### src/rtl/weight_stream_reader_pkg.sv
// Shared defaults and state encoding for the weight-memory blocks.
package weight_stream_reader_pkg;

  localparam int WS_DEPTH  = 28;
  localparam int WS_ADDR_W = 5;
  localparam int WS_DATA_W = 16;

  typedef enum logic [1:0] {
    ST_IDLE  = 2'd0,
    ST_RUN   = 2'd1,
    ST_DRAIN = 2'd2
  } rd_state_e;

endpackage : weight_stream_reader_pkg

### src/rtl/weight_stream_reader_if.sv
// BRAM read port plus the downstream weight stream handshake.
interface weight_stream_reader_if #(
  parameter int ADDR_W = 5,
  parameter int DATA_W = 16
) ();

  logic [ADDR_W-1:0] BRAM_ADDR;
  logic              BRAM_EN;
  logic              BRAM_WE;
  logic [DATA_W-1:0] BRAM_DO;
  logic [DATA_W-1:0] W_DATA;
  logic              W_VALID;
  logic              W_LAST;
  logic              W_READY;

  // Reader side: drives the BRAM request and the stream.
  modport master (
    output BRAM_ADDR, BRAM_EN, BRAM_WE, W_DATA, W_VALID, W_LAST,
    input  BRAM_DO, W_READY
  );

  // Environment side: BRAM and downstream consumer.
  modport slave (
    input  BRAM_ADDR, BRAM_EN, BRAM_WE, W_DATA, W_VALID, W_LAST,
    output BRAM_DO, W_READY
  );

endinterface : weight_stream_reader_if

### src/rtl/weight_skid_fifo.sv
// Two-entry FIFO holding weight words plus their last tag.
module weight_skid_fifo
  import weight_stream_reader_pkg::*;
#(
  parameter int DATA_W = WS_DATA_W
) (
  input  logic              clk,
  input  logic              rst_n,
  input  logic              push_i,
  input  logic              pop_i,
  input  logic [DATA_W-1:0] data_i,
  input  logic              last_i,
  output logic [DATA_W-1:0] data_o,
  output logic              last_o,
  output logic              full_o,
  output logic              empty_o
);

  logic [DATA_W-1:0] data_q [2];
  logic              last_q [2];
  logic              wr_ptr_q;
  logic              rd_ptr_q;
  logic [1:0]        count_q;
  logic              do_push;
  logic              do_pop;

  assign full_o  = (count_q == 2'd2);
  assign empty_o = (count_q == 2'd0);
  assign do_push = push_i & ~full_o;
  assign do_pop  = pop_i & ~empty_o;

  // Head of the queue; zero when empty so the stream outputs stay quiet.
  assign data_o = empty_o ? '0 : data_q[rd_ptr_q];
  assign last_o = ~empty_o & last_q[rd_ptr_q];

  // Storage, pointers and occupancy; push and pop together leave count unchanged.
  always_ff @(posedge clk or negedge rst_n) begin
    if (!rst_n) begin
      // NOTE: only two entries, so the storage is reset too; this keeps the head value defined after reset.
      for (int i = 0; i < 2; i++) begin
        data_q[i] <= '0;
        last_q[i] <= 1'b0;
      end
      wr_ptr_q <= 1'b0;
      rd_ptr_q <= 1'b0;
      count_q  <= 2'd0;
    end else begin
      if (do_push) begin
        data_q[wr_ptr_q] <= data_i;
        last_q[wr_ptr_q] <= last_i;
        wr_ptr_q         <= ~wr_ptr_q;
      end
      if (do_pop) begin
        rd_ptr_q <= ~rd_ptr_q;
      end
      count_q <= count_q + {1'b0, do_push} - {1'b0, do_pop};
    end
  end

endmodule : weight_skid_fifo

### src/rtl/weight_stream_reader.sv
// Streams DEPTH weight words from a BRAM into a valid/ready stream.
module weight_stream_reader
  import weight_stream_reader_pkg::*;
#(
  parameter int DEPTH  = WS_DEPTH,
  parameter int ADDR_W = WS_ADDR_W,
  parameter int DATA_W = WS_DATA_W
) (
  input  logic                   CLK,
  input  logic                   RSTN,
  input  logic                   START,
  output logic                   BUSY,
  output logic                   DONE,
  weight_stream_reader_if.master bus
);

  localparam logic [ADDR_W-1:0] LAST_ADDR = ADDR_W'(DEPTH - 1);

  rd_state_e         state_q, state_d;
  logic [ADDR_W-1:0] issue_q, issue_d;
  logic              issue_w;
  logic              fifo_full;
  logic              fifo_empty;
  logic              head_last;
  logic              pop_w;

  // The BRAM registers data on the falling edge, so a read issued in a cycle
  // is captured at the very next rising edge: nothing stays in flight across
  // an edge, and FIFO occupancy alone is the credit count.
  weight_skid_fifo #(.DATA_W(DATA_W)) u_fifo (
    .clk     (CLK),
    .rst_n   (RSTN),
    .push_i  (issue_w),
    .pop_i   (pop_w),
    .data_i  (bus.BRAM_DO),
    .last_i  (issue_q == LAST_ADDR),
    .data_o  (bus.W_DATA),
    .last_o  (head_last),
    .full_o  (fifo_full),
    .empty_o (fifo_empty)
  );

  assign bus.W_VALID   = ~fifo_empty;
  assign bus.W_LAST    = head_last;
  assign pop_w         = bus.W_VALID & bus.W_READY;
  assign bus.BRAM_EN   = issue_w;
  assign bus.BRAM_ADDR = issue_w ? issue_q : '0;
  assign bus.BRAM_WE   = 1'b0;
  assign BUSY          = (state_q != ST_IDLE);
  assign DONE          = pop_w & head_last;

  // State and issue-address registers.
  always_ff @(posedge CLK or negedge RSTN) begin
    if (!RSTN) begin
      state_q <= ST_IDLE;
      issue_q <= '0;
    end else begin
      // NOTE: sequential state uses non-blocking assignments so every register samples pre-edge values.
      state_q <= state_d;
      issue_q <= issue_d;
    end
  end

  // Next state, read issue under the occupancy credit, address advance.
  always_comb begin
    // NOTE: defaults first so no path leaves a signal unassigned and infers a latch.
    state_d = state_q;
    issue_d = issue_q;
    issue_w = 1'b0;
    unique case (state_q)
      ST_IDLE: begin
        if (START) begin
          state_d = ST_RUN;
          issue_d = '0;
        end
      end
      ST_RUN: begin
        if (!fifo_full) begin
          issue_w = 1'b1;
          if (issue_q == LAST_ADDR) begin
            state_d = ST_DRAIN;
          end else begin
            issue_d = issue_q + ADDR_W'(1);
          end
        end
      end
      ST_DRAIN: begin
        if (pop_w && head_last) begin
          state_d = ST_IDLE;
        end
      end
      default: state_d = ST_IDLE;
    endcase
  end

endmodule : weight_stream_reader

### src/flat_wrapper.sv
// flat-port wrapper written by rule: the top's interface ports become plain ports
module weight_stream_reader_flat import weight_stream_reader_pkg::*;
#(
  parameter int DEPTH  = WS_DEPTH,
  parameter int ADDR_W = WS_ADDR_W,
  parameter int DATA_W = WS_DATA_W
)
  (CLK, RSTN, START, BUSY, DONE, bus_BRAM_ADDR, bus_BRAM_EN, bus_BRAM_WE, bus_W_DATA, bus_W_VALID, bus_W_LAST, bus_BRAM_DO, bus_W_READY);
  weight_stream_reader_if #(.ADDR_W(ADDR_W), .DATA_W(DATA_W)) bus_i ();
  input  logic CLK;
  input  logic RSTN;
  input  logic START;
  output logic BUSY;
  output logic DONE;
  output wire logic [$bits(bus_i.BRAM_ADDR)-1:0] bus_BRAM_ADDR;
  output wire logic [$bits(bus_i.BRAM_EN)-1:0] bus_BRAM_EN;
  output wire logic [$bits(bus_i.BRAM_WE)-1:0] bus_BRAM_WE;
  output wire logic [$bits(bus_i.W_DATA)-1:0] bus_W_DATA;
  output wire logic [$bits(bus_i.W_VALID)-1:0] bus_W_VALID;
  output wire logic [$bits(bus_i.W_LAST)-1:0] bus_W_LAST;
  input wire logic [$bits(bus_i.BRAM_DO)-1:0] bus_BRAM_DO;
  input wire logic [$bits(bus_i.W_READY)-1:0] bus_W_READY;
  assign bus_BRAM_ADDR = bus_i.BRAM_ADDR;
  assign bus_BRAM_EN = bus_i.BRAM_EN;
  assign bus_BRAM_WE = bus_i.BRAM_WE;
  assign bus_W_DATA = bus_i.W_DATA;
  assign bus_W_VALID = bus_i.W_VALID;
  assign bus_W_LAST = bus_i.W_LAST;
  assign bus_i.BRAM_DO = bus_BRAM_DO;
  assign bus_i.W_READY = bus_W_READY;
  weight_stream_reader #(.DEPTH(DEPTH), .ADDR_W(ADDR_W), .DATA_W(DATA_W)) u_core (.CLK(CLK), .RSTN(RSTN), .START(START), .BUSY(BUSY), .DONE(DONE), .bus(bus_i));
endmodule
### config.mk
export PLATFORM = asap7
export DESIGN_NAME = weight_stream_reader_flat
export DESIGN_NICKNAME = d
export VERILOG_FILES = /design/src/rtl/weight_stream_reader_pkg.sv /design/src/rtl/weight_stream_reader_if.sv /design/src/rtl/weight_skid_fifo.sv /design/src/rtl/weight_stream_reader.sv /design/src/flat_wrapper.sv
export SDC_FILE = /design/constraint.sdc
export NUM_CORES = 1
export LEC_CHECK = 0
export BUFFER_PORTS_ARGS = -buffer_cell BUFx2_ASAP7_75t_R
export CAP_MARGIN = 20
export CORE_UTILIZATION = 50
export CORNER = BC
export CTS_BUF_LIST = BUFx16f_ASAP7_75t_R
export CTS_CLUSTER_SIZE = 8
export DETAILED_ROUTE_END_ITERATION = 8
export GPL_TIMING_DRIVEN = 0
export PLACE_DENSITY = 0.85
export REMOVE_ABC_BUFFERS = 1
export SLEW_MARGIN = 25
export SYNTH_ARGS = -nofsm -noshare
export SYNTH_HDL_FRONTEND = slang
export SYNTH_SLANG_ARGS = --single-unit
### constraint.sdc
# times in ps, capacitances in fF
create_clock -name CLK -period 155 [get_ports CLK]
set_input_delay 7.75 -clock CLK [delete_from_list [all_inputs] [get_ports CLK]]
set_output_delay 7.75 -clock CLK [all_outputs]
set_load 1 [all_outputs]
Yosys cells after proc, flatten, opt, wreduce, memory -nomap -nowiden --
Cells that the tools add are included.
Storage, ports and cells: flip-flop bits (word level) 45, input bits 20, output and inout bits 27, word-level logic and storage cells 68
Cells by class: reduce and logical (&&, ||, !) cells 8, add/sub/neg operators 3, bitwise logic cells 11, order comparisons 3, multiplexer cells 25, equal/unequal tests 9
Operator list (number):
- $mux 16 | 5
- $bwmux 32 | 1
- $mux 5 | 4
- $demux 16 s1 | 1
- $pmux 5 s2 | 1
- $mux 2 | 4
- $ne 2x2->1 const B | 4
- $reduce_and 4->1 | 2
- $mux 1 | 6
- $pmux 2 s3 | 1
- $add 5x1->5 const B | 1
- $and 1x1->1 | 5
- $eq 5x5->1 const B | 1
- $eq 2x2->1 const B | 2
- $ge 2x2->1 const B | 2
- $logic_not 2->1 | 2
- $not 1->1 | 4
- $not 1->2 | 2
- $reduce_bool 2->1 | 2
- $add 2x1->2 | 1
- $bwmux 2 | 1
- $eq 2x1->1 const B | 1
- $logic_and 1x1->1 | 2
- $lt 2x1->1 const B | 1
- other kinds (3) | 3

Logic depth before layout (Yosys ltp) --
Gate-level depths: netlist (run 1).
word-level depth 8, depth in mapped cells 7, mapped depth without buffers 5

By module --
A second synthesis (run 1) with hierarchy kept.
Unflattened totals: cell total of the unflattened synthesis 251, area, all modules 35.794 µm²
Modules (own cells, without submodules):
- weight_skid_fifo | area an instance 28.752 µm², sequential area each 14.405 µm², instances 1, cells each 194
- weight_stream_reader | area an instance 7.042 µm², sequential area each 2.654 µm², instances 1, cells each 57

Worst setup path before layout (run 1) --
No wires, ideal clock.
path type reg-to-reg, start point register u_core.u_fifo.count_q[1], end point register u_core.u_fifo.data_q[17] (netlist name), setup slack -18.8 ps, data required time 140.3 ps, path buffers 2, setup time 14.7 ps, cell stages (with the launch flop) 8, arrival 159.0 ps, clock period less this slack 173.8 ps, path through DFFASRHQNx1 INVx2 AO211x2 INVx2 BUFx6f BUFx6f AOI21x1 AO21x1
On the way: cells in the longest elaborated chain, start to end 4, elaborated cells between the ends (all ways) 5, those cells by class eq/ne (1); mux (2); bitwise (2)
Ends and longest elaborated chain:
- from (decl) | RTL line weight_skid_fifo.sv:23 | logic [1:0] count_q;
- from (signal assigned) | RTL line weight_skid_fifo.sv:56 | count_q <= count_q + {1'b0, do_push} - {1'b0, do_pop};
- $eq 2x2->1 (*) | RTL line weight_skid_fifo.sv:27 | assign full_o = (count_q == 2'd2);
- $mux 1 | RTL line weight_stream_reader.sv:78 | if (!fifo_full) begin
- $mux 1 | RTL line weight_stream_reader.sv:70 | unique case (state_q)
- $and 1x1->1 (*) | RTL line weight_skid_fifo.sv:29 | assign do_push = push_i & ~full_o;
- to (signal, indexed assignment) | RTL line weight_skid_fifo.sv:49 | data_q[wr_ptr_q] <= data_i;
- to (decl) | RTL line weight_skid_fifo.sv:19 | logic [DATA_W-1:0] data_q [2];
Mark *: on every way between the ends. The rest lies on a longest branch, timed or not. A chain may end at the register's enable or synchronous reset.

Final worst setup path (run 1) --
start point register u_core.u_fifo.count_q[0], end point output bus_BRAM_ADDR[2]
On the way: cells in the longest elaborated chain, start to end 4
Ends and longest elaborated chain:
- $eq 2x2->1 | RTL line weight_skid_fifo.sv:27
- $mux 1 | RTL line weight_stream_reader.sv:78
- $mux 1 | RTL line weight_stream_reader.sv:70
- $mux 5 | RTL line weight_stream_reader.sv:47 | assign bus.BRAM_ADDR = issue_w ? issue_q : '0;
- to (decl) | RTL line flat_wrapper.sv:15 | output wire logic [$bits(bus_i.BRAM_ADDR)-1:0] bus_BRAM_ADDR;
No other way between the ends.

==> results of run 1 <==
## metal layers
metal,global-route usage [%],up-vias,part of all wire [%]
M1,-,1031,-
M2,21.06,1510,30
M3,20.11,261,52
M4,2.439,25,15
M5,2.844,0,2.8
M6,0,0,0
M7,0,-,0
## cell usage after synthesis
cell type,number
OAI22x1,1
BUFx3,3
AND2x2,5
DFFASRHQNx1,45
BUFx6f,4
NOR2x1,6
OAI21x1,1
AOI211x1,1
INVx1,27
OR3x1,17
OR5x1,1
AO32x1,1
XNOR2x1,1
OA211x2,21
AO21x1,22
BUFx2,13
AND3x1,2
XNOR2x2,3
TIEHIx1,1
OR2x2,2
BUFx4,1
AOI21x1,17
OA21x2,19
AO211x2,1
INVx2,2
NAND2x1,22
TIELOx1,1
OR4x1,3
AND4x1,1
## what timing repair did
| action | 4_1_cts | 5_1_grt |
|---|---|---|
| gates resized for setup | 44 | 7 |
| setup buffers | 25 | 1 |
| hold endpoints to repair | 16 | 0 |
| hold buffers | 16 | 0 |
| cloned | 6 | 1 |
| pin swaps | 16 | 20 |
| setup endpoints to repair | 69 | 66 |
## metrics by stage
stage | instance area, µm² | hold slack (ps) | power, mW
after floorplan | 35.36 | -9.154 | 2.172
after global placement | 40.39 | 23.74 | 2.493
after detailed placement | 40.74 | 23.88 | 2.572
after CTS | 48.14 | 1.523 | 3.481
after global routing | 48.65 | -0.09716 | 3.663
final | 48.65 | -3.683 | 3.569
## cell type report
cell class | count | area share, %
multi-input combinational | 151 | 33.08
inverter | 29 | 2.817
sequential | 45 | 35.06
clock buffer | 5 | 3.296
timing repair inverter | 1 | 0.2397
tie | 46 | 4.135
clock inverter | 3 | 0.4495
tap | 60 | 3.596
timing repair buffer | 91 | 17.32
## worst paths after layout
| path | startpoint | end | cells past startpoint |
|---|---|---|---|
| setup / recovery | u_core.u_fifo.count_q[0] | bus_BRAM_ADDR[2] | 4 |
| hold / removal | RSTN | u_core.issue_q[4] | 1 |
| setup reg to reg | u_core.u_fifo.count_q[0] | u_core.u_fifo.count_q[1] | 5 |
| hold reg to reg | u_core.u_fifo.last_q[1] | u_core.u_fifo.last_q[1] | 1 |
| max in group asynchronous | RSTN | u_core.u_fifo.data_q[0] | 1 |
| min in group CLK | bus_BRAM_DO[8] | u_core.u_fifo.data_q[24] | 3 |
## worst register-to-register path: cells and delay by family (launching register included)
family / cells / stage delay, ps
flops: 1 / 55
simple gates: 1 / 23
compound gates: 2 / 58
buf+inv: 2 / 35
## logic make-up after synthesis
group                  Yosys count  share of synthesized area, %
XOR/XNOR                         4                         1.857
flip-flops                      45                         48.29
buffers and inverters           50                         9.038
AO/OA/AOI/OAI                   84                         25.71
AND/OR/NAND/NOR                 59                         14.86
other                            2                        0.2476
## power by group
group / internal, mW / total (mW) / switching (mW)
combinational: 1.17 / 2.16 / 0.983
sequential: 0.766 / 0.927 / 0.162
clock: 0.304 / 0.485 / 0.182
total: 2.24 / 3.57 / 1.33
## registers in the layout, summed over array words and instances (netlist names)
| register | count |
|---|---|
| u_core.u_fifo.rd_ptr_q | 1 |
| u_core.issue_q | 5 |
| u_core.state_q | 2 |
| u_core.u_fifo.data_q | 32 |
| u_core.u_fifo.wr_ptr_q | 1 |
| u_core.u_fifo.last_q | 2 |
| u_core.u_fifo.count_q | 2 |
==> flow_summary_export.csv, run 1 <==
group,metric,value,unit
yosys,synth.largest_area_cell,"DFFASRHQNx1",
floorplan,die_area,108.3,µm²
timing,slew_violations,0,
yosys,yosys_warnings,1,
clock_network,h-tree-depth,2,
floorplan,initial_core_util,52.11,%
cells_and_area,fin_nets,390,
global_routing,grt_max_degree,46,
pwr,power_leakage,25.21,nW
floorplan,die_w,10.41,µm
global_routing,grt_usage,9.539,%
clock_network,cts_tree,"built",
critical_path,crit_required,147,ps
critical_path,arrival,170,ps
critical_path,max_stage_delay,55,ps
timing,hold_slack,-3.683,ps
critical_path,rrSetupSlack,-21,ps
status,violations,"hold timing, setup timing",
yosys,synth_top_area_share,48.29,%
yosys,ys_types,29,
routing,dr.pass1.iters,3,
clock_network,clockBufferDepth,2,
yosys,synth_area,35.33,µm²
cells_and_area,area_growth,37.72,%
yosys,ys_ff_latch,45,
clock_network,path_clk_slew,11,ps
cells_and_area,layout_common_cells,"DFFASRHQNx1, TIEHIx1, BUFx2",
timing,period_share,114.4,%
cells_and_area,finalCoreUtilization,71.76,%
routing,drtAntennaViolNets,0,
placement,dp_cells,374,
yosys,synth.area.top_cells,"DFFASRHQNx1, OA211x2, AOI21x1",
placement,gp_congestion,0.5249,
floorplan,core,67.80,µm²
run,maxCapViolations,0,
critical_path,cp_max_fo,8,
global_routing,grt_overflow,0,
critical_path,critPathSlowestCell,"DFFASRHQNx1",
clock_network,cts_buffers,5,
timing,period_minus_slack,177.3,ps
critical_path,crit_path_start_kind,"register",
critical_path,critPathBufInv,2,
timing,setup_viol,67,
timing,hold_viol,2,
timing,fin_worst_skew,3.121,ps
routing,wl_m4,125,µm
global_routing,grt_pass1_wl,1313,µm
cells_and_area,register_area,17.06,µm²
critical_path,worstSetupPathType,"register to output port",
timing,fmax,5640,MHz
floorplan,std_cell_rows,30,
routing,num_vias,2827,
routing,route.detailed.drc,0,
placement,portBuffers,45,
yosys,syn_inst,244,
timing,layout_setup_ws,-22.31,ps
clock_network,cts-root-buf,"BUFx16f",
critical_path,crit_path_end_kind,"output port",
cells_and_area,drive_gt1_share,43.13,%
timing,worst_pin_slew,157.2,ps
routing,wl_m3,441,µm
routing,wirelength,843,µm
yosys,syn_area_per_cell,0.1448,µm²
floorplan,io_pins,47,
placement,dp_slack,-112.7,ps
timing,slew-limit-headroom,50.88,%
routing,wl_m2,252,µm
timing,rsz0062_at_grt,"yes",
timing,fin_setup_tns,-1052,ps
cells_and_area,fin_cells,431,
cells_and_area,multi_input_area,16.10,µm²
cells_and_area,n_fill_cell,314,
routing,dr.first_iter.drc_count,45,
pwr,cellPowerDensity,73350,nW/µm²
global_routing,grt_pass1_vias,2653,
pwr,peakVddDrop,18.58,mV
critical_path,crit_path_cell_trace,"AO211x2, INVx6, AND2x4, BUFx6f",
cells_and_area,antenna_cells,0,
min_path,worstHoldPathType,"input port to async pin",
routing,avgViaCountPerCell,6.559,
status,outcome,"finished with violations",
floorplan,die_height,10.41,µm
clock_network,clkSinkCount,45,
placement,place_hpwl,438.3,µm
yosys,ys_seq_area_share,48.29,%
clock_network,clock_latency,33,ps
routing,post_drt_wl_per_cell,1.956,µm
critical_path,crit_family,"flip-flops",
(Power assumes the default switching activity.)
==> inputs of run 2 (changes only) <==
BUFFER_PORTS_ARGS = -buffer_cell BUFx3_ASAP7_75t_R   (was -buffer_cell BUFx2_ASAP7_75t_R)
==> flow_summary_export.csv, run 2 (synthesized netlist as in run 1, its figures left out) <==
group,metric,value,unit
clock_network,clockBufferDepth,2,
timing,slew_violations,0,
floorplan,initial_core_util,52.11,%
timing,period_minus_slack,176.6,ps
min_path,min_from,"bus_BRAM_DO[6]",
global_routing,grtUsagem4,2.772,%
floorplan,core,67.80,µm²
critical_path,crit_path_end_kind,"register",
timing,fin_worst_skew,2.541,ps
critical_path,critPathSlowestCell,"DFFASRHQNx1",
cells_and_area,largestRegisters,"u_core.u_fifo.data_q (32), u_core.issue_q (5)",
critical_path,rrSetupSlack,-22,ps
cells_and_area,final_cell_area,50.11,µm²
critical_path,crit_path_start_kind,"register",
global_routing,grt_pass1_wl,1316,µm
critical_path,crit_required,172,ps
cells_and_area,drive_gt1_share,45.41,%
status,violations,"setup timing",
clock_network,h-tree-depth,2,
pwr,cellPowerDensity,73420,nW/µm²
cells_and_area,n_fill_cell,295,
global_routing,top_usage_layer,"M2",
global_routing,grt_max_degree,46,
routing,drtAntennaViolNets,0,
global_routing,grt_usage,9.563,%
routing,post_drt_wl_per_cell,1.959,µm
cells_and_area,area_growth,41.85,%
min_path,min_to,"u_core.u_fifo.data_q[22]",
timing,worst_pin_slew,100.7,ps
routing,avgViaCountPerCell,6.689,
timing,fmax,5661,MHz
critical_path,arrival,194,ps
global_routing,use_m3,20.48,%
timing,fin_setup_tns,-913.6,ps
critical_path,timing.rr.end,"u_core.u_fifo.data_q[14]",
placement,place_hpwl,438.2,µm
placement,gp_congestion,0.5196,
min_path,worstHoldPathType,"input port to register",
critical_path,max_stage_delay,38,ps
clock_network,clock_latency,32,ps
floorplan,die_area,108.3,µm²
cells_and_area,layout_common_cells,"BUFx3, DFFASRHQNx1, TIEHIx1",
pwr,peakVddDrop,19.28,mV
cells_and_area,fin_nets,400,
routing,num_vias,2950,
critical_path,path_common_cell,"BUFx3",
min_path,hold_path_depth,3,
cells_and_area,finalCoreUtilization,73.91,%
placement,post_dp_cell_area,41.48,µm²
global_routing,grtUsagem2,20.52,%
critical_path,r2r_cells,6,
floorplan,io_pins,47,
timing,layout_setup_ws,-21.64,ps
cells_and_area,largest_register,"u_core.u_fifo.data_q",
timing,hold_slack,0.5460,ps
run,maxCapViolations,0,
pwr,power_leakage,26.94,nW
timing,period_share,114.0,%
timing,hold_viol,0,
critical_path,crit-reg2reg-launch,"u_core.u_fifo.count_q[0]",
clock_network,cts-root-buf,"BUFx16f",
critical_path,crit_path_cell_trace,"BUFx3, AO211x2, BUFx3, BUFx3, OR3x1, OA21x2",
routing,wirelength,864,µm
timing,rsz0062_at_grt,"yes",
floorplan,std_cell_rows,30,
clock_network,clkSinkCount,45,
clock_network,path_clk_slew,9,ps
clock_network,cts_buffers,5,
timing,slew-limit-headroom,68.52,%
critical_path,worstSetupPathType,"register to register",
routing,dr.pass1.iters,4,
critical_path,cp_max_fo,6,
cells_and_area,largest_register_ffs,32,
floorplan,die_height,10.41,µm
placement,portBuffers,45,
cells_and_area,antenna_cells,0,
floorplan,die_w,10.41,µm
global_routing,grt_pass1_vias,2613,
status,outcome,"finished with violations",
routing,dr.first_iter.drc_count,57,
cells_and_area,layout_commonest_cell,"BUFx3",
routing,route.detailed.drc,0,
clock_network,cts_tree,"built",
global_routing,grt_overflow,0,
critical_path,critPathBufInv,3,
critical_path,crit_family,"buffers and inverters",
timing,setup_viol,67,
## run 2: changes by cell type in the layout (fill, tap and decap cells not counted), moves of 2 or more
cell / previous run / this run
BUFx3: 33 / 61
BUFx2: 42 / 20
BUFx6f: 13 / 18
INVx2: 2 / 4
NOR2x1: 4 / 2
## run 2: per-stage QoR
stage | std cells | worst slack (ps) | power, mW
after floorplan | 267 | -94.09 | 2.172
after global placement | 372 | -134.6 | 2.575
after detailed placement | 375 | -111.9 | 2.661
after CTS | 433 | -15.58 | 3.534
after global routing | 441 | -22.46 | 3.772
final | 441 | -21.64 | 3.679
## run 2: how the worst max path moves through the flow
stage	startpoint	to	slack (ps)	cells past startpoint
6_report	u_core.u_fifo.count_q[0]	u_core.u_fifo.data_q[14]	-22	6
5_1_grt	u_core.u_fifo.count_q[1]	DONE	-22	6
4_1_cts	u_core.u_fifo.count_q[0]	bus_BRAM_ADDR[1]	-16	5
3_5_place_dp	u_core.state_q[0]	u_core.u_fifo.data_q[30]	-112	4
3_3_place_gp	u_core.u_fifo.wr_ptr_q	u_core.u_fifo.data_q[9]	-135	2
2_1_floorplan	u_core.u_fifo.wr_ptr_q	u_core.u_fifo.data_q[0]	-94	2
## run 2: final cells by class
class | instances | area [µm²] | share of cell area (%)
Tie cell | 46 | 2.012 | 4.015
Tap cell | 60 | 1.750 | 3.491
Inverter | 29 | 1.385 | 2.764
Clock buffer | 5 | 1.604 | 3.200
Sequential cell | 45 | 17.06 | 34.04
Timing Repair Buffer | 101 | 9.798 | 19.55
Timing Repair inverter | 1 | 0.1166 | 0.2328
Clock inverter | 3 | 0.1750 | 0.3491
Multi-Input combinational cell | 151 | 16.21 | 32.35
## run 2: worst min-delay path: stages
cell	delay, ps
BUFx2	11
BUFx3	12
AO21x1	14
## run 2: what timing repair did
action / in CTS / in global routing
endpoints found under the hold margin: 61 / 3
gates resized for setup: 19 / 13
gates cloned: 4 / 2
endpoints found under the setup margin: 69 / 67
pin swaps: 8 / 15
hold buffers: 17 / 3
setup buffers: 29 / 3
## run 2: layer usage
layer	vias to the layer above	wire length, µm	part of all wire, %
M2	1587	259	30
M4	32	133	15
M1	1051	-	-
M7	-	0	0
M5	0	27	3.1
M6	0	0	0
M3	280	443	51
## run 2: report_power, final
group          total (mW)  leakage [nW]  switching [mW]  internal (mW)
Sequential          0.919          5.30           0.154          0.766
Clock               0.474          1.73           0.174          0.300
Combinational        2.29          19.9            1.03           1.26
Total                3.68          26.9            1.35           2.33
==> inputs of run 3 (changes only) <==
CORE_UTILIZATION = 51   (was 50)
PLACE_DENSITY = 0.87   (was 0.85)
==> flow_summary_export.csv, run 3 (synthesized netlist as in run 1, its figures left out) <==
group,metric,value,unit
status,outcome,"finished with violations",
status,violations,"setup timing",
pwr,power_leakage,26.64,nW
timing,setup_viol,63,
critical_path,crit_path_start_kind,"register",
timing,layout_setup_ws,-21.62,ps
cells_and_area,largestRegisters,"u_core.u_fifo.data_q (32), u_core.issue_q (5)",
floorplan,die_area,106.5,µm²
cells_and_area,layout_common_cells,"BUFx3, DFFASRHQNx1, TIEHIx1",
critical_path,startpoint,"u_core.u_fifo.rd_ptr_q",
timing,worst_pin_slew,110.8,ps
routing,num_vias,2960,
critical_path,worstSetupPathType,"register to output port",
critical_path,path_depth,4,
placement,portBuffers,45,
critical_path,cp_max_fo,8,
timing,slew-limit-headroom,65.38,%
pwr,cellPowerDensity,73890,nW/µm²
global_routing,grt_pass1_wl,1343,µm
timing,slew_violations,0,
cells_and_area,layout_commonest_cell,"BUFx3",
floorplan,io_pins,47,
critical_path,crit_required,147,ps
floorplan,die_w,10.32,µm
critical_path,crit_end,"bus_W_DATA[13]",
cells_and_area,area_growth,41.31,%
cells_and_area,fin_nets,398,
routing,dr.first_iter.drc_count,92,
timing,fin_worst_skew,2.544,ps
clock_network,clkSinkCount,45,
timing,fin_setup_tns,-821.1,ps
placement,gp_congestion,0.5157,
cells_and_area,finalCoreUtilization,74.60,%
clock_network,cts-root-buf,"BUFx16f",
global_routing,grtUsagem2,21.17,%
timing,fmax,5662,MHz
floorplan,core,66.92,µm²
clock_network,h-tree-depth,2,
floorplan,std_cell_rows,30,
cells_and_area,largest_register_ffs,32,
routing,wl_m2,277,µm
critical_path,max_stage_delay,62,ps
cells_and_area,multi_input_area,16.42,µm²
cells_and_area,fin_cells,439,
clock_network,path_clk_slew,9,ps
routing,avgViaCountPerCell,6.743,
cells_and_area,register_area,17.06,µm²
clock_network,cts_buffers,5,
routing,route.detailed.drc,0,
timing,rsz0062_at_grt,"yes",
placement,place_hpwl,445.7,µm
critical_path,crit_path_end_kind,"output port",
critical_path,crit_family,"flip-flops",
critical_path,timing.rr.end,"u_core.issue_q[2]",
critical_path,r2r_cells,6,
routing,post_drt_wl_per_cell,2.011,µm
routing,wl_m3,472,µm
clock_network,cts_tree,"built",
cells_and_area,n_fill_cell,305,
timing,period_minus_slack,176.6,ps
critical_path,crit-reg2reg-launch,"u_core.u_fifo.count_q[1]",
pwr,peakVddDrop,19.18,mV
placement,dp_cells,375,
critical_path,arrival,169,ps
global_routing,grt_overflow,0,
cells_and_area,antenna_cells,0,
critical_path,critPathBufInv,2,
critical_path,critPathSlowestCell,"DFFASRHQNx1",
critical_path,crit_path_cell_trace,"BUFx6f, NAND2x1, OA211x2, BUFx3",
global_routing,top_usage_layer,"M3",
clock_network,clock_latency,32,ps
floorplan,die_height,10.32,µm
cells_and_area,drive_gt1_share,45.12,%
routing,wirelength,883,µm
floorplan,initial_core_util,52.79,%
global_routing,grt_pass1_vias,2741,
cells_and_area,largest_register,"u_core.u_fifo.data_q",
global_routing,use_m3,21.37,%
global_routing,grtUsagem4,2.470,%
routing,wl_m4,109,µm
critical_path,rrSetupSlack,-18,ps
pwr,p_total,3.689,mW
routing,drtAntennaViolNets,0,
clock_network,clockBufferDepth,2,
global_routing,grt_usage,9.785,%
routing,dr.pass1.iters,4,
global_routing,grt_max_degree,46,
run,maxCapViolations,0,
min_path,worstHoldPathType,"input port to async pin",
timing,period_share,113.9,%
timing,hold_viol,0,
-- run 3: cell types whose count changed in the layout (fill, tap and decap cells not counted) --
cell	change
INVx8	+1
NAND2x2	+1
INVx3	-1
INVx4	+1
BUFx4f	-1
NOR2x2	+1
BUFx12f	-1
NAND2x1	-1
BUFx2	-3
INVx1	+1
-- run 3: worst min path at each step --
| stage | startpoint | to | slack, ps | depth (start not counted) |
|---|---|---|---|---|
| 2_1_floorplan | RSTN | u_core.issue_q[0] | -9 | 0 |
| 3_3_place_gp | bus_BRAM_DO[7] | u_core.u_fifo.data_q[23] | 23 | 2 |
| 3_5_place_dp | bus_BRAM_DO[1] | u_core.u_fifo.data_q[17] | 23 | 2 |
| 4_1_cts | bus_BRAM_DO[1] | u_core.u_fifo.data_q[17] | 2 | 3 |
| 5_1_grt | bus_BRAM_DO[5] | u_core.u_fifo.data_q[21] | 0.7 | 3 |
| 6_report | RSTN | u_core.issue_q[3] | 0.4 | 2 |
-- run 3: where the power goes --
part           internal, mW  leakage [nW]  switching [mW]
sequential            0.766          5.30           0.166
clock                 0.299          1.71           0.172
combinational          1.24          19.6            1.05
total                  2.30          26.6            1.38
-- run 3: worst reg2reg max path: stages (launching register included) --
cell and delay [ps]:
DFFASRHQNx1 46, INVx2 10, AO211x2 35, BUFx3 21, INVx4 7, OA211x2 25
OA211x2 23
-- run 3: area by class of cell --
| cell class | instances | area share, % |
|---|---|---|
| Sequential cell | 45 | 34.17 |
| Multi-Input combinational cell | 152 | 32.89 |
| Timing Repair Buffer | 96 | 18.43 |
| Tie cell | 46 | 4.030 |
| Tap cell | 60 | 3.505 |
| Clock buffer | 5 | 3.213 |
| Inverter | 29 | 2.745 |
| Timing Repair inverter | 3 | 0.7009 |
| Clock inverter | 3 | 0.3213 |
-- run 3: metal layers --
metal  vias up  part of all wire, %
M6           0                    0
M7           -                    0
M5           0                  2.6
M2        1619                   31
M4          27                   12
M1        1049                    -
M3         265                   53
-- run 3: per-stage QoR --
step           hold WS, ps  setup slack (ps)  instance area (µm²)
2_1_floorplan       -9.154            -94.09                35.36
3_3_place_gp         22.51            -133.4                41.04
3_5_place_dp         22.80            -112.6                41.48
4_1_cts              1.738            -18.45                48.49
5_1_grt             0.7127            -24.07                49.92
6_report            0.3880            -21.62                49.92
-- run 3: timing repair --
item,in CTS,in global routing
setup buffers,24,8
cloned,6,2
setup endpoints to repair,69,69
resized for setup,26,14
pin swaps,12,13
endpoints found under the hold margin,61,0
hold buffers,17,0
